$ cat src/rtl/ag32gbd_ram_read_if.sv
// ============================================================================
// Module      : ag32gbd_ram_read_if
// Description : Bundle of the control, SRAM-read and buffer-write signals of
//               the ag32gbd_ram_read block.
//               slave  modport : the reader (drives SRAM controls, buffer req)
//               master modport : the environment (start, SRAM data, buffer ack)
//   StartRead            level start request, rising edge starts a block
//   RoundSel             4-bit SRAM page select, latched at start
//   Gbd_Reading_Ram      busy flag for the whole block
//   BlockReadDone        one-cycle completion pulse
//   Ram_Reading_*        SRAM address / nCS / nOE / data
//   WriteBuffer*         buffer write request, offset, data, acknowledge
// Revision    : 1.0 - initial release
// ============================================================================
`default_nettype none

interface ag32gbd_ram_read_if;
    logic        StartRead;
    logic [3:0]  RoundSel;
    logic        Gbd_Reading_Ram;
    logic        BlockReadDone;
    logic [11:0] Ram_Reading_Addr_Low;
    logic        Ram_Reading_nCS;
    logic        Ram_Reading_nOE;
    logic [7:0]  Ram_Reading_Data;
    logic        WriteBufferReq;
    logic [9:0]  WriteBufferOffset;
    logic [7:0]  WriteBufferData;
    logic        WriteBufferAck;

    modport slave (
        input  StartRead,
        input  RoundSel,
        input  Ram_Reading_Data,
        input  WriteBufferAck,
        output Gbd_Reading_Ram,
        output BlockReadDone,
        output Ram_Reading_Addr_Low,
        output Ram_Reading_nCS,
        output Ram_Reading_nOE,
        output WriteBufferReq,
        output WriteBufferOffset,
        output WriteBufferData
    );

    modport master (
        output StartRead,
        output RoundSel,
        output Ram_Reading_Data,
        output WriteBufferAck,
        input  Gbd_Reading_Ram,
        input  BlockReadDone,
        input  Ram_Reading_Addr_Low,
        input  Ram_Reading_nCS,
        input  Ram_Reading_nOE,
        input  WriteBufferReq,
        input  WriteBufferOffset,
        input  WriteBufferData
    );
endinterface

`default_nettype wire

$ cat src/rtl/ag32gbd_ram_read.sv
// ============================================================================
// Module      : ag32gbd_ram_read
// Description : Reads one 256-byte page {RoundSel, 8'hxx} from an async SRAM
//               as 128 byte pairs, bit-interleaves each pair into two bytes
//               and writes them to a buffer through a req/ack handshake.
//   sys_clock   clock, rising edge
//   sys_reset   asynchronous, active-high reset
//   bus         ag32gbd_ram_read_if.slave (start, SRAM read port, buffer port)
//   CE_SETUP    cycles of nCS low before the first read
//   READ_WAIT   cycles of address/nOE valid before each data sample
// Revision    : 1.0 - initial release
// ============================================================================
`default_nettype none

module ag32gbd_ram_read #(
    parameter int unsigned CE_SETUP  = 10,
    parameter int unsigned READ_WAIT = 6
) (
    input  wire logic          sys_clock,
    input  wire logic          sys_reset,
    ag32gbd_ram_read_if.slave  bus
);

    // One shared counter times both the chip-enable setup and the read wait.
    localparam int unsigned c_CNT_MAX = (CE_SETUP > READ_WAIT) ? CE_SETUP : READ_WAIT;
    localparam int unsigned c_CNT_W   = (c_CNT_MAX > 1) ? $clog2(c_CNT_MAX) : 1;
    localparam logic [c_CNT_W-1:0] c_SETUP_LAST = c_CNT_W'(CE_SETUP - 1);
    localparam logic [c_CNT_W-1:0] c_WAIT_LAST  = c_CNT_W'(READ_WAIT - 1);
    localparam logic [c_CNT_W-1:0] c_CNT_ONE    = c_CNT_W'(1);

    typedef enum logic [2:0] {
        S_IDLE  = 3'd0,
        S_SETUP = 3'd1,
        S_RD0   = 3'd2,
        S_RD1   = 3'd3,
        S_WB0   = 3'd4,
        S_WB1   = 3'd5,
        S_NEXT  = 3'd6
    } state_t;

    state_t             state_q;
    logic [1:0]         start_hist_q;
    logic [3:0]         round_q;
    logic [4:0]         ix_q;
    logic [2:0]         iy_q;
    logic [7:0]         offset_q;
    logic [c_CNT_W-1:0] cnt_q;
    logic [7:0]         b0_q;
    logic [7:0]         b1_q;
    logic               busy_q;
    logic               done_q;
    logic [11:0]        addr_q;
    logic               ncs_q;
    logic               noe_q;
    logic               req_q;
    logic [9:0]         wb_off_q;
    logic [7:0]         wb_data_q;

    logic               w_start_edge;
    logic               w_last_pair;
    logic [7:0]         offset_d;
    logic [9:0]         wb_off_even_d;
    logic [9:0]         wb_off_odd_d;
    logic [7:0]         wb_data_hi_d;
    logic [7:0]         wb_data_lo_d;

    // History resets to "high" so a StartRead already high at reset release
    // must first drop before it can produce an edge.
    assign w_start_edge  = start_hist_q[0] & ~start_hist_q[1];
    assign w_last_pair   = (iy_q == 3'd7) && (ix_q == 5'h1E);
    assign offset_d      = offset_q + 8'd2;
    assign wb_off_even_d = {2'b00, iy_q, ix_q[4:1], 1'b0};
    assign wb_off_odd_d  = {2'b00, iy_q, ix_q[4:1], 1'b1};

    // Interleave the pair: b1 supplies the odd bits, b0 the even bits.
    always_comb begin
        wb_data_hi_d = 8'h00;
        wb_data_lo_d = 8'h00;
        for (int j = 0; j < 4; j++) begin
            wb_data_hi_d[2*j]     = b0_q[4+j];
            wb_data_hi_d[2*j + 1] = b1_q[4+j];
            wb_data_lo_d[2*j]     = b0_q[j];
            wb_data_lo_d[2*j + 1] = b1_q[j];
        end
    end

    always_ff @(posedge sys_clock or posedge sys_reset) begin
        if (sys_reset) begin
            state_q      <= S_IDLE;
            start_hist_q <= 2'b11;
            round_q      <= 4'h0;
            ix_q         <= 5'h00;
            iy_q         <= 3'd0;
            offset_q     <= 8'h00;
            cnt_q        <= '0;
            b0_q         <= 8'h00;
            b1_q         <= 8'h00;
            busy_q       <= 1'b0;
            done_q       <= 1'b0;
            addr_q       <= 12'h000;
            ncs_q        <= 1'b1;
            noe_q        <= 1'b1;
            req_q        <= 1'b0;
            wb_off_q     <= 10'h000;
            wb_data_q    <= 8'h00;
        end else begin
            start_hist_q <= {start_hist_q[0], bus.StartRead};
            done_q       <= 1'b0;

            case (state_q)
                S_IDLE: begin
                    if (w_start_edge) begin
                        state_q  <= S_SETUP;
                        round_q  <= bus.RoundSel;
                        ix_q     <= 5'h00;
                        iy_q     <= 3'd0;
                        offset_q <= 8'h00;
                        cnt_q    <= '0;
                        ncs_q    <= 1'b0;
                        busy_q   <= 1'b1;
                    end
                end

                S_SETUP: begin
                    if (cnt_q == c_SETUP_LAST) begin
                        state_q <= S_RD0;
                        cnt_q   <= '0;
                        addr_q  <= {round_q, offset_q};
                        noe_q   <= 1'b0;
                    end else begin
                        cnt_q <= cnt_q + c_CNT_ONE;
                    end
                end

                // nOE rises together with the sample so the second byte of the
                // pair always sees a high-nOE gap cycle before its own window.
                S_RD0: begin
                    if (cnt_q == c_WAIT_LAST) begin
                        state_q <= S_RD1;
                        b0_q    <= bus.Ram_Reading_Data;
                        noe_q   <= 1'b1;
                        addr_q  <= {round_q, offset_q[7:1], 1'b1};
                        cnt_q   <= '0;
                    end else begin
                        cnt_q <= cnt_q + c_CNT_ONE;
                    end
                end

                S_RD1: begin
                    if (noe_q) begin
                        noe_q <= 1'b0;
                        cnt_q <= '0;
                    end else if (cnt_q == c_WAIT_LAST) begin
                        state_q <= S_WB0;
                        b1_q    <= bus.Ram_Reading_Data;
                        noe_q   <= 1'b1;
                    end else begin
                        cnt_q <= cnt_q + c_CNT_ONE;
                    end
                end

                // Each write state spends one cycle with Req low before raising
                // it, which also provides the low gap between two requests.
                S_WB0: begin
                    if (!req_q) begin
                        req_q     <= 1'b1;
                        wb_off_q  <= wb_off_even_d;
                        wb_data_q <= wb_data_hi_d;
                    end else if (bus.WriteBufferAck) begin
                        req_q   <= 1'b0;
                        state_q <= S_WB1;
                    end
                end

                S_WB1: begin
                    if (!req_q) begin
                        req_q     <= 1'b1;
                        wb_off_q  <= wb_off_odd_d;
                        wb_data_q <= wb_data_lo_d;
                    end else if (bus.WriteBufferAck) begin
                        req_q   <= 1'b0;
                        state_q <= S_NEXT;
                    end
                end

                S_NEXT: begin
                    offset_q <= offset_d;
                    if (w_last_pair) begin
                        state_q <= S_IDLE;
                        ncs_q   <= 1'b1;
                        noe_q   <= 1'b1;
                        addr_q  <= 12'h000;
                        done_q  <= 1'b1;
                        busy_q  <= 1'b0;
                    end else begin
                        if (iy_q != 3'd7) begin
                            iy_q <= iy_q + 3'd1;
                        end else begin
                            iy_q <= 3'd0;
                            ix_q <= ix_q + 5'd2;
                        end
                        state_q <= S_RD0;
                        cnt_q   <= '0;
                        addr_q  <= {round_q, offset_d};
                        noe_q   <= 1'b0;
                    end
                end

                default: begin
                    state_q <= S_IDLE;
                    ncs_q   <= 1'b1;
                    noe_q   <= 1'b1;
                    addr_q  <= 12'h000;
                    req_q   <= 1'b0;
                    busy_q  <= 1'b0;
                end
            endcase
        end
    end

    assign bus.Gbd_Reading_Ram      = busy_q;
    assign bus.BlockReadDone        = done_q;
    assign bus.Ram_Reading_Addr_Low = addr_q;
    assign bus.Ram_Reading_nCS      = ncs_q;
    assign bus.Ram_Reading_nOE      = noe_q;
    assign bus.WriteBufferReq       = req_q;
    assign bus.WriteBufferOffset    = wb_off_q;
    assign bus.WriteBufferData      = wb_data_q;

endmodule

`default_nettype wire
$ cat src/flat_wrapper.sv
// flat-port wrapper written by rule: the top's interface ports become plain ports
module ag32gbd_ram_read_flat 
#(
    parameter int unsigned CE_SETUP  = 10,
    parameter int unsigned READ_WAIT = 6
)
  (sys_clock, sys_reset, bus_StartRead, bus_RoundSel, bus_Ram_Reading_Data, bus_WriteBufferAck, bus_Gbd_Reading_Ram, bus_BlockReadDone, bus_Ram_Reading_Addr_Low, bus_Ram_Reading_nCS, bus_Ram_Reading_nOE, bus_WriteBufferReq, bus_WriteBufferOffset, bus_WriteBufferData);
  ag32gbd_ram_read_if bus_i ();
  input  wire logic sys_clock;
  input  wire logic sys_reset;
  input wire logic [$bits(bus_i.StartRead)-1:0] bus_StartRead;
  input wire logic [$bits(bus_i.RoundSel)-1:0] bus_RoundSel;
  input wire logic [$bits(bus_i.Ram_Reading_Data)-1:0] bus_Ram_Reading_Data;
  input wire logic [$bits(bus_i.WriteBufferAck)-1:0] bus_WriteBufferAck;
  output wire logic [$bits(bus_i.Gbd_Reading_Ram)-1:0] bus_Gbd_Reading_Ram;
  output wire logic [$bits(bus_i.BlockReadDone)-1:0] bus_BlockReadDone;
  output wire logic [$bits(bus_i.Ram_Reading_Addr_Low)-1:0] bus_Ram_Reading_Addr_Low;
  output wire logic [$bits(bus_i.Ram_Reading_nCS)-1:0] bus_Ram_Reading_nCS;
  output wire logic [$bits(bus_i.Ram_Reading_nOE)-1:0] bus_Ram_Reading_nOE;
  output wire logic [$bits(bus_i.WriteBufferReq)-1:0] bus_WriteBufferReq;
  output wire logic [$bits(bus_i.WriteBufferOffset)-1:0] bus_WriteBufferOffset;
  output wire logic [$bits(bus_i.WriteBufferData)-1:0] bus_WriteBufferData;
  assign bus_i.StartRead = bus_StartRead;
  assign bus_i.RoundSel = bus_RoundSel;
  assign bus_i.Ram_Reading_Data = bus_Ram_Reading_Data;
  assign bus_i.WriteBufferAck = bus_WriteBufferAck;
  assign bus_Gbd_Reading_Ram = bus_i.Gbd_Reading_Ram;
  assign bus_BlockReadDone = bus_i.BlockReadDone;
  assign bus_Ram_Reading_Addr_Low = bus_i.Ram_Reading_Addr_Low;
  assign bus_Ram_Reading_nCS = bus_i.Ram_Reading_nCS;
  assign bus_Ram_Reading_nOE = bus_i.Ram_Reading_nOE;
  assign bus_WriteBufferReq = bus_i.WriteBufferReq;
  assign bus_WriteBufferOffset = bus_i.WriteBufferOffset;
  assign bus_WriteBufferData = bus_i.WriteBufferData;
  ag32gbd_ram_read #(.CE_SETUP(CE_SETUP), .READ_WAIT(READ_WAIT)) u_core (.sys_clock(sys_clock), .sys_reset(sys_reset), .bus(bus_i));
endmodule
$ cat config.mk
export PLATFORM = asap7
export DESIGN_NAME = ag32gbd_ram_read_flat
export DESIGN_NICKNAME = d
export VERILOG_FILES = /design/src/rtl/ag32gbd_ram_read_if.sv /design/src/rtl/ag32gbd_ram_read.sv /design/src/flat_wrapper.sv
export SDC_FILE = /design/constraint.sdc
export NUM_CORES = 1
export LEC_CHECK = 0
export ABC_AREA = 1
export BUFFER_PORTS_ARGS = -buffer_cell BUFx2_ASAP7_75t_R
export CORE_MARGIN = 1
export CORE_UTILIZATION = 59
export CORNER = BC
export CTS_CLUSTER_DIAMETER = 25
export DETAILED_ROUTE_END_ITERATION = 10
export PLACE_DENSITY = 0.82
export SYNTH_ARGS = -nofsm -noshare
export SYNTH_HDL_FRONTEND = slang
export SYNTH_SLANG_ARGS = --single-unit
$ cat constraint.sdc
# times in ps, capacitances in fF
create_clock -name sys_clock -period 290 [get_ports sys_clock]
set_input_delay 14.5 -clock sys_clock [delete_from_list [all_inputs] [get_ports sys_clock]]
set_output_delay 14.5 -clock sys_clock [all_outputs]
set_load 1 [all_outputs]
$ cat asap7_excerpts/config.mk
# Excerpt of asap7/config.mk
# A value set with ?= is a default, which the design's own settings replace.
export DONT_USE_CELLS          = *x1p*_ASAP7* *xp*_ASAP7*
export DONT_USE_CELLS          += SDF* ICG*
export MIN_ROUTING_LAYER       ?= M2
export MIN_CLK_ROUTING_LAYER   ?= M4
export MAX_ROUTING_LAYER       ?= M7
$ cat asap7_excerpts/tech.lef
# Excerpt of asap7/lef/asap7_tech_1x_201209.lef
LAYER M2
  TYPE ROUTING ;
  DIRECTION HORIZONTAL ;
  WIDTH 0.018 ;
  PITCH 0.045 0.036 ;
END M2
LAYER M3
  TYPE ROUTING ;
  DIRECTION VERTICAL ;
  PITCH 0.036 ;
  WIDTH 0.018 ;
END M3
LAYER M4
  TYPE ROUTING ;
  DIRECTION HORIZONTAL ;
  PITCH 0.048 ;
  WIDTH 0.024 ;
END M4
LAYER M5
  TYPE ROUTING ;
  DIRECTION VERTICAL ;
  PITCH 0.048 ;
  WIDTH 0.024 ;
END M5
LAYER M6
  TYPE ROUTING ;
  DIRECTION HORIZONTAL ;
  PITCH 0.064 ;
  WIDTH 0.032 ;
END M6
LAYER M7
  TYPE ROUTING ;
  DIRECTION VERTICAL ;
  PITCH 0.064 ;
  WIDTH 0.032 ;
  TYPE ROUTING ;
  DIRECTION VERTICAL ;
END M7
# Excerpt of asap7/lef/asap7sc7p5t_28_R_1x_220121a.lef
SITE asap7sc7p5t
  CLASS CORE ;
  SIZE 0.054 BY 0.270 ;
END asap7sc7p5t
$ cat asap7_excerpts/setRC.tcl
# Excerpt of asap7/setRC.tcl
# Resistance in kohm and capacitance in fF, per um of wire. Final timing uses extracted values instead.
set_layer_rc -layer M2 -resistance 4.62311E-02 -capacitance 1.84542E-01
set_layer_rc -layer M3 -resistance 3.63251E-02 -capacitance 1.53955E-01
set_layer_rc -layer M4 -resistance 2.03083E-02 -capacitance 1.89434E-01
set_layer_rc -layer M5 -resistance 1.93005E-02 -capacitance 1.71593E-01
set_layer_rc -layer M6 -resistance 1.18619E-02 -capacitance 1.76146E-01
set_layer_rc -layer M7 -resistance 1.25311E-02 -capacitance 1.47030E-01
set_wire_rc -signal -resistance 3.23151E-02 -capacitance 1.73323E-01
set_wire_rc -clock -resistance 5.13971E-02 -capacitance 1.44549E-01
$ cat asap7_excerpts/cells.lib
/* Excerpt of the cell library that the flow read, with its values unchanged. Cells: for some kinds
   of gate, the type with the most instances after synthesis of run 1. It also covers part of the
   worst setup path after synthesis of run 1. Some of that path's arcs have their delay table, with
   only the index points near the path's slews and loads. Units and nominal conditions, the same in
   each file, are given once. Everything else is left out. */
/* asap7/lib/NLDM/asap7sc7p5t_INVBUF_RVT_FF_nldm_220122.lib.gz */
library (asap7sc7p5t_INVBUF_RVT_FF_nldm_211120) {
  delay_model : table_lookup;
  capacitive_load_unit (1,ff);
  leakage_power_unit : "1pW";
  time_unit : "1ps";
  voltage_unit : "1V";
  nom_temperature : 0;
  nom_voltage : 0.77;
  operating_conditions (PVT_0P77V_0C) {
    process : 1;
    temperature : 0;
    voltage : 0.77;
  }
  lu_table_template (delay_template_7x7_x1) {
    variable_1 : input_net_transition;
    variable_2 : total_output_net_capacitance;
  }
  cell (INVx1_ASAP7_75t_R) {
    area : 0.04374;
    leakage_power () {
      value : 32.6162;
    }
    pin (Y) {
      direction : output;
      function : "!A";
    }
    pin (A) {
      direction : input;
      capacitance : 0.683716;
    }
  }
  cell (INVx3_ASAP7_75t_R) {
    area : 0.0729;
    pin (Y) {
      direction : output;
      function : "!A";
      timing () {
        related_pin : "A";
        timing_sense : negative_unate;
        timing_type : combinational;
        cell_rise (delay_template_7x7_x1) {
          index_1 ("20, 40");
          index_2 ("2.88, 5.76, 11.52");
          values ( \
            "9.47072, 13.0249, 18.538", \
            "12.661, 17.4437, 24.6843" \
          );
        }
      }
    }
    pin (A) {
      direction : input;
      capacitance : 1.95945;
    }
  }
}
/* asap7/lib/NLDM/asap7sc7p5t_OA_RVT_FF_nldm_211120.lib.gz */
library (asap7sc7p5t_OA_RVT_FF_nldm_211120) {
  lu_table_template (delay_template_7x7_x1) {
    variable_1 : input_net_transition;
    variable_2 : total_output_net_capacitance;
  }
  cell (OAI21x1_ASAP7_75t_R) {
    area : 0.11664;
    pin (Y) {
      direction : output;
      function : "(!A1 * !A2) + (!B)";
      timing () {
        related_pin : "A1";
        timing_sense : negative_unate;
        timing_type : combinational;
        cell_rise (delay_template_7x7_x1) {
          index_1 ("5, 10, 20");
          index_2 ("0.72, 1.44");
          values ( \
            "7.6241, 9.54004", \
            "9.12952, 11.0154", \
            "11.6419, 13.9745" \
          );
        }
      }
    }
    pin (A1) {
      direction : input;
      capacitance : 1.23921;
    }
    pin (A2) {
      direction : input;
      capacitance : 1.07892;
    }
    pin (B) {
      direction : input;
      capacitance : 1.37889;
    }
  }
}
/* asap7/lib/NLDM/asap7sc7p5t_SIMPLE_RVT_FF_nldm_211120.lib.gz */
library (asap7sc7p5t_SIMPLE_RVT_FF_nldm_250407) {
  lu_table_template (delay_template_7x7) {
    variable_1 : input_net_transition;
    variable_2 : total_output_net_capacitance;
  }
  cell (NAND2x2_ASAP7_75t_R) {
    area : 0.1458;
    pin (Y) {
      direction : output;
      function : "(!A) + (!B)";
      timing () {
        related_pin : "B";
        timing_sense : negative_unate;
        timing_type : combinational;
        cell_fall (delay_template_7x7) {
          index_1 ("10, 20, 40, 80");
          index_2 ("2.88, 5.76, 11.52");
          values ( \
            "8.18775, 11.2237, 17.1119", \
            "10.1078, 13.9841, 20.1783", \
            "12.4305, 17.5801, 25.558", \
            "14.888, 21.7986, 32.4248" \
          );
        }
      }
    }
    pin (A) {
      direction : input;
      capacitance : 2.09909;
    }
    pin (B) {
      direction : input;
      capacitance : 2.22176;
    }
  }
  cell (NOR2x1_ASAP7_75t_R) {
    area : 0.08748;
    cell_leakage_power : 45.8729;
    leakage_power () {
      value : 45.8729;
    }
    pin (Y) {
      direction : output;
      function : "(!A * !B)";
    }
    pin (A) {
      direction : input;
      capacitance : 1.08944;
    }
    pin (B) {
      direction : input;
      capacitance : 1.10419;
    }
  }
  cell (NOR3x1_ASAP7_75t_R) {
    area : 0.16038;
    pin (Y) {
      direction : output;
      function : "(!A * !B * !C)";
      timing () {
        related_pin : "A";
        timing_sense : negative_unate;
        timing_type : combinational;
        cell_fall (delay_template_7x7) {
          index_1 ("20, 40");
          index_2 ("2.88, 5.76, 11.52");
          values ( \
            "16.6124, 23.555, 37.1067", \
            "21.1635, 29.624, 43.4832" \
          );
        }
      }
    }
    pin (A) {
      direction : input;
      capacitance : 1.43523;
    }
    pin (B) {
      direction : input;
      capacitance : 1.39649;
    }
    pin (C) {
      direction : input;
      capacitance : 1.3572;
    }
  }
}
/* asap7/lib/NLDM/asap7sc7p5t_SEQ_RVT_FF_nldm_220123.lib */
library (asap7sc7p5t_SEQ_RVT_FF_nldm_220123) {
  cell (DFFASRHQNx1_ASAP7_75t_R) {
    area : 0.37908;
    leakage_power () {
      value : 190.671;
    }
    pin (QN) {
      direction : output;
      function : "IQN";
    }
    pin (CLK) {
      direction : input;
      capacitance : 0.503152;
    }
    pin (D) {
      direction : input;
      capacitance : 0.623429;
    }
    pin (RESETN) {
      direction : input;
      capacitance : 0.802909;
    }
    pin (SETN) {
      direction : input;
      capacitance : 1.16446;
    }
    ff (IQN,IQNN) {
      clear : "!SETN";
      clocked_on : "CLK";
      next_state : "!D";
      preset : "!RESETN";
    }
  }
}
The excerpt's cells in the synthesized netlist of run 1

Instances and area:

| cell type                     | count | total area (µm²) |
|---|---|---|
| DFFASRHQNx1                   | 76    | 28.810 |
| INVx1                         | 60    | 2.624 |
| NOR2x1                        | 55    | 4.811 |
| OAI21x1                       | 54    | 6.299 |
| NAND2x2                       | 9     | 1.312 |
| NOR3x1                        | 2     | 0.321 |
| INVx3                         | 1     | 0.073 |
| types not in the excerpt (28) | 169   | 17.540 |
| total                         | 426   | 61.790 |

Cell delays on the worst setup path before layout of run 1

No wires, ideal clock.

Path kind: register -> register
Clock arrival at the launching flip-flop: 0.0 ps

Arc by arc:

| cell type   | pins      | edge in and out | input slew (ps) | load (fF) | cell delay (ps) |
|---|---|---|---|---|---|
| DFFASRHQNx1 | CLK -> QN | rise -> fall    | 0.0             | 5.52      | 54.0 |
| INVx3       | A -> Y    | fall -> rise    | 39.3            | 6.93      | 18.8 |
| NOR3x1      | A -> Y    | rise -> fall    | 23.2            | 5.17      | 23.1 |
| NAND2x2     | A -> Y    | fall -> rise    | 34.3            | 3.63      | 19.4 |
| NAND2x2     | B -> Y    | rise -> fall    | 22.0            | 7.39      | 16.2 |
| NOR2x1      | B -> Y    | fall -> rise    | 22.4            | 2.22      | 14.8 |
| NAND2x2     | B -> Y    | rise -> fall    | 19.7            | 3.82      | 11.3 |
| BUFx12f     | A -> Y    | fall -> fall    | 14.8            | 12.25     | 17.2 |
| OAI21x1     | A1 -> Y   | fall -> rise    | 9.9             | 0.62      | 8.8 |

Data arrival time: 183.6 ps
Required time: 274.9 ps
Slack: 91.3 ps

==> metrics.yaml, run 1 <==
clock_network:
  cts-root-buf: "BUFx2"
  cts_tree: "done"
  postCtsSetupRepairBufs: 0
  holdBufCountCts: 49
  cts_max_path_buffers: 2
  post_cts_resized: 0
  cts_buffers: 9
  clk_latency_ps: 49
  cts.sinks: 76
  h-tree-depth: 3
  path_clk_slew_ps: 30
grt:
  grt_use_total_pct: 9.616
  grt_pass1_wl_um: 1859
  grt_pass1_vias: 4109
  grt_max_degree: 42
  grt_overflow: 0
synth:
  ys_seq_area_share_pct: 46.63
  synthTopCellsByArea: "DFFASRHQNx1 (47%), OAI21x1 (10%), NOR2x1 (7.8%), AO21x1 (7.2%), NAND2x1 (5.4%)"
  synthFlopType: "DFFASRHQNx1"
  synth_top_area_share_pct: 46.63
  yosysUniqueCellTypes: 35
  netlist_instances: 426
  yosysMostFrequentCell: "DFFASRHQNx1"
  syn_area_per_cell_sq_um: 0.1450
  syn_area_sq_um: 61.79
  synthTopCellsByCount: "DFFASRHQNx1 (76), INVx1 (60), NOR2x1 (55)"
  ys_async_sr_fraction_pct: 100.0
  ys_ff_latch: 76
  ys_warn_count: 1
  yosysTopAreaCell: "DFFASRHQNx1"
sta:
  worst_pin_slew_ps: 143.4
  finalSetupTns_ps: 0
  fmax_mhz: 3910
  hold_viol: 0
  setup_viol: 0
  rsz0062_at_grt: "false"
  hold_ws_ps: 2.634
  period_needed_ps: 255.8
  skew_ps: 4.834
  slew_headroom_pct: 55.19
  maxSlewViolCount: 0
  fin_crit_sh_pct: 88.20
power_and_ir_drop:
  ir_worst_vdd_v: 0.007897
  leakage_nw: 34.51
  powerDensity_nw_per_um2: 19950
placed_design:
  dpl.hpwl_um: 778.2
  place_congestion: 0.5336
  io_buffer_count: 48
routing:
  m4_length_um: 106
  wl_per_cell_um: 1.626
  vias: 4232
  ant_nets: 0
  m2_length_um: 381
  vias_per_cell: 6.224
  drc: 0
  drtIter0Drc: 87
  wl_m3_um: 583
  dr.pass1.iters: 5
  wirelength_um: 1106
worst_setup_path:
  cp_max_fo: 16
  critPathKind: "reg2reg"
  timing.critical_path.slowest_cell_delay_ps: 75
  r2r_slack_ps: 34
  path_buf_inv: 1
  cpLargestDelayFamily: "simple AND/OR/NAND/NOR gates"
  reg2reg_to: "u_core.b1_q[4]"
  start_kind: "flop"
  r2r-start: "u_core.state_q[2]"
  slowest_stage: "DFFASRHQNx1"
  worstPathArrival_ps: 294
  critPathCaptureType: "flop"
  reg2reg_depth: 7
  crit_required_ps: 328
  path_cells: "NAND2x2 > NOR2x2 > NAND2x2 > NOR2x2 > NOR2x1 > AO21x1 > BUFx2"
finish:
  fillers: 488
  antenna_cells: 0
  nets: 617
  syn2layout_area_growth_pct: 20.72
  drive_gt1_share_pct: 27.23
die:
  rows: 37
  die_area_sq_um: 149.6
  initial_core_util_pct: 60.60
  io_pins: 51
  core_region_area_sq_um: 102.0
  dieHeight_um: 12.23
  die_w_um: 12.23
hold_path:
  hp-class: "in2async"
run:
  cap_violations: 0
status:
  status: "completed"
## tightest hold or removal path, cell delays in order
cell	delay [ps]
BUFx2	10
BUFx2	13
INVx2	47
## kinds of logic (layout without fill, tap and decap cells)
family / Yosys count / after routing / share of synthesized area [%]
AO/OA/AOI/OAI: 133 / 133 / 22.61
XOR/XNOR: 7 / 7 / 1.817
buffers and inverters: 83 / 187 / 8.235
flip-flops: 76 / 76 / 46.63
other: 2 / 78 / 0.1416
AND/OR/NAND/NOR: 125 / 125 / 20.58
## stage by stage
| stage | util (%) | area, sq um | worst slack, ps | power (mW) | instances |
|---|---|---|---|---|---|
| after global routing | 73.16 | 74.59 | 23.84 | 1.543 | 680 |
| after global placement | 68.04 | 69.37 | 61.09 | 1.236 | 613 |
| final | 73.16 | 74.59 | 34.22 | 1.488 | 680 |
| after detailed placement | 68.04 | 69.37 | 54.75 | 1.249 | 613 |
| after CTS | 73.02 | 74.45 | 37.11 | 1.488 | 678 |
| after floorplan | - | 65.11 | 72.19 | 1.180 | 502 |
## sequential cells by signal, summed over array words and instances, names as in the netlist
register                         flops
u_core.ix_q                          4
u_core.start_hist_q                  2
u_core.bus.Ram_Reading_nOE           1
u_core.bus.Ram_Reading_Addr_Low     12
u_core.bus.WriteBufferReq            1
u_core.bus.Ram_Reading_nCS           1
u_core.b0_q                          8
u_core.state_q                       3
u_core.offset_q                      7
u_core.iy_q                          3
u_core.bus.Gbd_Reading_Ram           1
u_core.cnt_q                         4
u_core.bus.WriteBufferData           8
u_core.b1_q                          8
u_core.bus.BlockReadDone             1
u_core.round_q                       4
u_core.bus.WriteBufferOffset         8
## how the worst max path moves through the flow
stage,from,to,slack [ps],cells after the start
2_1_floorplan,sys_reset,u_core.bus.Ram_Reading_nCS,72,1
6_report,u_core.state_q[2],u_core.b1_q[4],34,7
3_3_place_gp,u_core.state_q[2],u_core.b1_q[4],61,6
4_1_cts,u_core.state_q[2],u_core.b1_q[0],37,7
3_5_place_dp,u_core.state_q[2],u_core.b1_q[0],55,6
5_1_grt,u_core.state_q[2],u_core.b1_q[1],24,7
## cell type report
class / count / area [sq um] / area share (%)
multi-input combinational: 265 / 27.80 / 37.28
clock buffer: 10 / 0.7290 / 0.9773
tap: 74 / 2.158 / 2.893
tie: 78 / 3.412 / 4.574
inverter: 65 / 3.076 / 4.124
timing repair buffer: 106 / 7.829 / 10.50
sequential: 76 / 28.81 / 38.62
clock inverter: 6 / 0.7727 / 1.036
## metal layers
| metal | global-route usage, % | part of all wire, % | vias up |
|---|---|---|---|
| M1 | - | - | 1616 |
| M2 | 20.73 | 34 | 2302 |
| M3 | 20.40 | 53 | 267 |
| M4 | 3.021 | 9.6 | 47 |
| M5 | 2.875 | 3.1 | 0 |
| M6 | 0 | 0 | 0 |
| M7 | 0 | 0 | - |
## where the power goes
part	switching, mW	internal, mW	leakage (nW)
registers	0.0905	0.418	7.97
clock network	0.156	0.0628	0.871
logic	0.480	0.282	25.7
total	0.726	0.762	34.5
## placed cells by master (no fill, tap or decap), types with 2 or more instances in the layout
master,count
INVx1,59
TIEHIx1,76
OA21x2,9
XOR2x2,6
INVx3,3
AO21x1,51
AND3x1,4
OR2x2,2
NAND3x1,4
NOR2x2,5
BUFx3,7
NAND2x1,38
AND2x2,2
BUFx2,109
INVx2,3
DFFASRHQNx1,76
INVx5,4
NAND2x2,9
AOI21x1,16
NOR3x1,2
TIELOx1,2
OAI21x1,54
NOR2x1,55
Power figures use the tool's default switching activity.
==> inputs of run 2 (changes only) <==
ABC_AREA = not set   (was 1)
==> run 2 against run 1 <==
Effect of this change: clock skew is 0.35 ps higher; largest power group unchanged; highest routed layer unchanged; worst setup slack improved by 15 ps; combinational power up 4.9%; routed wire length shrank 4.9%; cell count fell by 9.3%.
==> metrics.yaml, run 2 <==
clock_network:
  h-tree-depth: 3
  cts_max_path_buffers: 2
  cts_buffers: 9
  cts-root-buf: "BUFx2"
  cts.sinks: 76
  cts_tree: "done"
  clk_latency_ps: 48
  path_clk_slew_ps: 29
synth:
  yosysUniqueCellTypes: 43
  syn_area_per_cell_sq_um: 0.1503
  ys_ff_latch: 76
  yosysTopAreaCell: "DFFASRHQNx1"
  synthFlopType: "DFFASRHQNx1"
  synth_top_area_share_pct: 50.19
  synthTopCellsByArea: "DFFASRHQNx1 (50%), OA21x2 (6.8%), NAND2x1 (5.6%), INVx1 (4.3%), AO21x1 (3.4%)"
  ys_async_sr_fraction_pct: 100.0
  syn_area_sq_um: 57.40
  ys_seq_area_share_pct: 50.19
  netlist_instances: 382
  synthTopCellsByCount: "DFFASRHQNx1 (76), INVx1 (56), OA21x2 (38)"
  ys_warn_count: 1
  yosysMostFrequentCell: "DFFASRHQNx1"
hold_path:
  hp-start: "bus_Ram_Reading_Data[5]"
  worstHoldEndpoint: "u_core.b0_q[5]"
  whs_path_depth: 4
  hp-class: "in2reg"
power_and_ir_drop:
  powerDensity_nw_per_um2: 25190
  ir_worst_vdd_v: 0.006356
  leakage_nw: 31.12
placed_design:
  io_buffer_count: 48
  dpl.hpwl_um: 738.6
  place_congestion: 0.5736
worst_setup_path:
  reg2reg_depth: 4
  r2r_slack_ps: 50
  critPathKind: "reg2reg"
  crit_required_ps: 324
  reg2reg_to: "u_core.b0_q[4]"
  critPathCaptureType: "flop"
  worstPathArrival_ps: 275
  start_kind: "flop"
  startpoint: "u_core.state_q[2]"
  cp_max_fo: 17
  r2r-start: "u_core.state_q[2]"
run:
  cap_violations: 0
finish:
  largest_register_ff_count: 12
  nets: 556
  final_common_cell: "BUFx2"
  fillers: 494
  fin_util_pct: 72.19
  drive_gt1_share_pct: 33.39
  final_cell_mix: "BUFx2 (93), DFFASRHQNx1 (76), TIEHIx1 (76)"
  syn2layout_area_growth_pct: 20.14
  antenna_cells: 0
sta:
  fmax_mhz: 4161
  hold_viol: 0
  maxSlewViolCount: 0
  slew_headroom_pct: 53.66
  period_needed_ps: 240.3
  setup_viol: 0
  finalSetupTns_ps: 0
  fin_crit_sh_pct: 82.86
  worst_pin_slew_ps: 148.3
  skew_ps: 5.181
  rsz0062_at_grt: "false"
grt:
  grt_overflow: 0
  grt_use_total_pct: 9.506
  grt_max_degree: 42
  grt_pass1_vias: 3773
  grt_pass1_wl_um: 1724
die:
  die_area_sq_um: 140.7
  initial_core_util_pct: 60.09
  die_w_um: 11.86
  io_pins: 51
  core_region_area_sq_um: 95.53
  dieHeight_um: 11.86
  rows: 36
routing:
  vias_per_cell: 6.679
  ant_nets: 0
  vias: 4121
  wirelength_um: 1052
  dr.pass1.iters: 4
  drc: 0
  drtIter0Drc: 137
  wl_per_cell_um: 1.705
status:
  status: "completed"
==> run 2: cell count changes in the layout (fill, tap and decap cells not counted), moves of 11 or more <==
cell,change
AO221x1,+11
AND3x1,+17
AO21x1,-29
OA21x2,+29
BUFx2,-16
OAI21x1,-39
NOR2x1,-50
==> run 2: metrics by stage <==
| step | power, mW | hold WS (ps) | std cells | cell area [sq um] | setup WS (ps) |
|---|---|---|---|---|---|
| global placement | 1.472 | 15.62 | 565 | 64.75 | 66.76 |
| global route | 1.801 | 0.5649 | 617 | 68.96 | 45.42 |
| CTS | 1.736 | 0.2336 | 610 | 68.45 | 55.82 |
| finish | 1.737 | 3.402 | 617 | 68.96 | 49.69 |
| detailed placement | 1.482 | 16.34 | 565 | 64.75 | 60.69 |
| floorplan | 1.358 | 4.528 | 458 | 60.73 | 72.19 |
==> run 2: repair_timing <==
action | CTS | global route
setup buffers | 0 | 0
resized for setup | 0 | 0
hold buffers | 29 | 7
endpoints found under the hold margin | 56 | 10
==> run 2: worst max path at each step <==
stage                                       to  depth (start not counted)  slack (ps)
detailed placement              u_core.b0_q[4]                          4          61
global route                    u_core.b0_q[4]                          4          45
floorplan           u_core.bus.Ram_Reading_nCS                          1          72
global placement                u_core.b0_q[7]                          4          67
CTS                             u_core.b0_q[4]                          4          56
finish                          u_core.b0_q[4]                          4          50
==> run 2: worst max-delay path, cell delays in order (launching register included) <==
cell and delay (ps):
DFFASRHQNx1 77, INVx1 31, OR4x1 72, NAND2x1 22, OA21x2 18
==> run 2: power by group <==
part           internal (mW)  switching (mW)
clock network          0.106           0.146
registers              0.562           0.125
logic                  0.404           0.395
==> run 2: final cells by class <==
type                    count  area [sq um]  share of cell area [%]
clock buffers              12         1.239                   1.797
well taps                  72         2.100                   3.044
multi-input cells         226         23.74                   34.42
flip-flops and latches     76         28.81                   41.78
clock inverters             4        0.3499                  0.5074
tie cells                  78         3.412                   4.947
repair buffers             91         6.736                   9.767
inverters                  58         2.581                   3.742
==> run 2: cells by family (layout without fill, tap and decap cells) <==
| group | Yosys count | in the layout | synth area share (%) |
|---|---|---|---|
| other | 2 | 78 | 0.1524 |
| DFF | 76 | 76 | 50.19 |
| and+or+nand+nor | 106 | 106 | 17.27 |
| buffers and inverters | 78 | 165 | 8.306 |
| AOI/OAI and AO/OA | 118 | 118 | 23.50 |
| xor gates and xnor gates | 2 | 2 | 0.5842 |
==> run 2: metal layers <==
layer	track usage [%]	routed length [um]
M7	0	0
M4	2.210	109
M6	0	0
M2	22.80	383
M5	3.404	38
M3	18.52	521
==> inputs of run 3 (changes only) <==
clock period = 230 ps   (was 290 ps; I/O delays follow)
==> run 3 against run 2 <==
Effect of this change: utilization rose by 2.1 points; sequential share of layout area fell by 1.2 points; count of clock-buffer cells in the layout rose by 2; non-clock buffer count rose by 22; flip-flop and latch count did not move; first-iteration DRC count fell by 37%; routed wire length rose by 7.5%; worst hold slack improved by 1.2 ps; critical path type unchanged.
==> metrics.yaml, run 3 (synthesis gave the netlist of run 2 again) <==
routing:
  m4_length_um: 136
  wl_m3_um: 570
  vias_per_cell: 6.786
  wl_per_cell_um: 1.770
  vias: 4336
  wirelength_um: 1131
  drtIter0Drc: 86
  ant_nets: 0
  m2_length_um: 379
  dr.pass1.iters: 4
  drc: 0
worst_setup_path:
  path_cells: "INVx2 > OR4x1 > OR4x1 > BUFx6f > NAND2x1 > OA21x2 > BUFx2"
  crit_required_ps: 265
  worstPathArrival_ps: 261
  critPathKind: "reg2reg"
  start_kind: "flop"
  critPathMostFrequentCell: "OR4x1"
  slowest_stage: "DFFASRHQNx1"
  timing.critical_path.slowest_cell_delay_ps: 52
  critPathCaptureType: "flop"
  cp_max_fo: 16
  reg2reg_depth: 7
die:
  core_region_area_sq_um: 95.53
  initial_core_util_pct: 60.09
  dieHeight_um: 11.86
  die_area_sq_um: 140.7
  rows: 36
  die_w_um: 11.86
  io_pins: 51
clock_network:
  cts.sinks: 76
  cts_buffers: 9
  cts_tree: "done"
  h-tree-depth: 3
  cts_max_path_buffers: 2
  clk_latency_ps: 48
  path_clk_slew_ps: 28
  post_cts_resized: 0
  cts-root-buf: "BUFx2"
grt:
  grt_max_degree: 32
  grt_overflow: 0
  grt_pass1_vias: 3953
  grt_use_total_pct: 10.14
  grt_pass1_wl_um: 1833
sta:
  hold_viol: 0
  worst_pin_slew_ps: 112.2
  maxSlewViolCount: 0
  hold_ws_ps: 4.647
  skew_ps: 4.630
  fmax_mhz: 4430
  slew_headroom_pct: 64.94
  fin_crit_sh_pct: 98.15
  setup_viol: 0
  period_needed_ps: 225.7
  finalSetupTns_ps: 0
  setup_ws_ps: 4.259
placed_design:
  place_ws_ps: 20.63
  placed_cells: 575
  io_buffer_count: 48
  place_congestion: 0.5733
  dpl.hpwl_um: 780.2
status:
  status: "completed"
finish:
  fin_util_pct: 74.28
  largest_register_ff_count: 12
  final_common_cell: "BUFx2"
  nets: 578
  fillers: 457
  final_cell_mix: "BUFx2 (104), DFFASRHQNx1 (76), TIEHIx1 (76)"
  drive_gt1_share_pct: 35.98
  finalNonFillerCells: 639
  syn2layout_area_growth_pct: 23.62
  antenna_cells: 0
hold_path:
  hp-class: "in2async"
power_and_ir_drop:
  powerDensity_nw_per_um2: 31960
  ir_worst_vdd_v: 0.009150
  leakage_nw: 33.17
run:
  cap_violations: 0
## run 3: cell count changes in the layout (fill, tap and decap cells not counted)
| cell | previous run | this run |
|---|---|---|
| INVx3 | 2 | 1 |
| BUFx12 | 1 | 2 |
| BUFx8 | 2 | 1 |
| BUFx3 | 7 | 17 |
| BUFx6f | 0 | 3 |
| INVx5 | 2 | 1 |
| BUFx2 | 93 | 104 |
## run 3: timing repair
item / in CTS / in global routing
setup buffers: 0 / 3
hold buffers: 39 / 6
endpoints found under the setup margin: 0 / 1
endpoints found under the hold margin: 45 / 8
## run 3: routing by layer
layer | track usage (%) | vias up | part of all wire, %
M7 | 0 | - | 0
M6 | 0 | 0 | 0
M5 | 3.795 | 0 | 3.9
M4 | 2.501 | 55 | 12
M3 | 19.48 | 345 | 50
M2 | 24.39 | 2354 | 34
M1 | - | 1582 | -
## run 3: final timing paths
kind,endpoint,startpoint,slack (ps)
hold reg to reg,u_core.bus.Ram_Reading_Addr_Low[10],u_core.round_q[2],39
setup / recovery,u_core.b1_q[1],u_core.cnt_q[1],4
max in group asynchronous,u_core.b1_q[4],sys_reset,158
min in group sys_clock,u_core.start_hist_q[0],bus_StartRead,10
setup reg to reg,u_core.b1_q[1],u_core.cnt_q[1],4
hold / removal,u_core.bus.WriteBufferOffset[6],sys_reset,5
## run 3: layout make-up
| cell class | count | area, sq um | area share [%] |
|---|---|---|---|
| inverter | 58 | 2.581 | 3.637 |
| clock buffer | 14 | 1.443 | 2.034 |
| sequential | 76 | 28.81 | 40.60 |
| clock inverter | 2 | 0.1750 | 0.2466 |
| tie | 78 | 3.412 | 4.808 |
| multi-input combinational | 226 | 23.74 | 33.45 |
| timing repair buffer | 113 | 8.704 | 12.27 |
| tap | 72 | 2.100 | 2.959 |
## run 3: where the power goes
part | switching [mW] | leakage (nW) | internal [mW]
logic | 0.535 | 23.6 | 0.557
clock network | 0.174 | 1.22 | 0.147
registers | 0.145 | 8.33 | 0.709
## run 3: critical path: cells and delay by family, from the launching register on
kind                   cells  cell delay [ps]
flip-flops                 1               52
AND/OR/NAND/NOR            3               90
AO/OA/AOI/OAI              1               17
buffers and inverters      3               50
## run 3: metrics by stage
| step | total power, mW | instance area (sq um) |
|---|---|---|
| after floorplan | 1.713 | 60.73 |
| after global placement | 1.884 | 65.80 |
| after detailed placement | 1.900 | 65.80 |
| after CTS | 2.246 | 70.26 |
| after global routing | 2.342 | 70.96 |
| final | 2.268 | 70.96 |
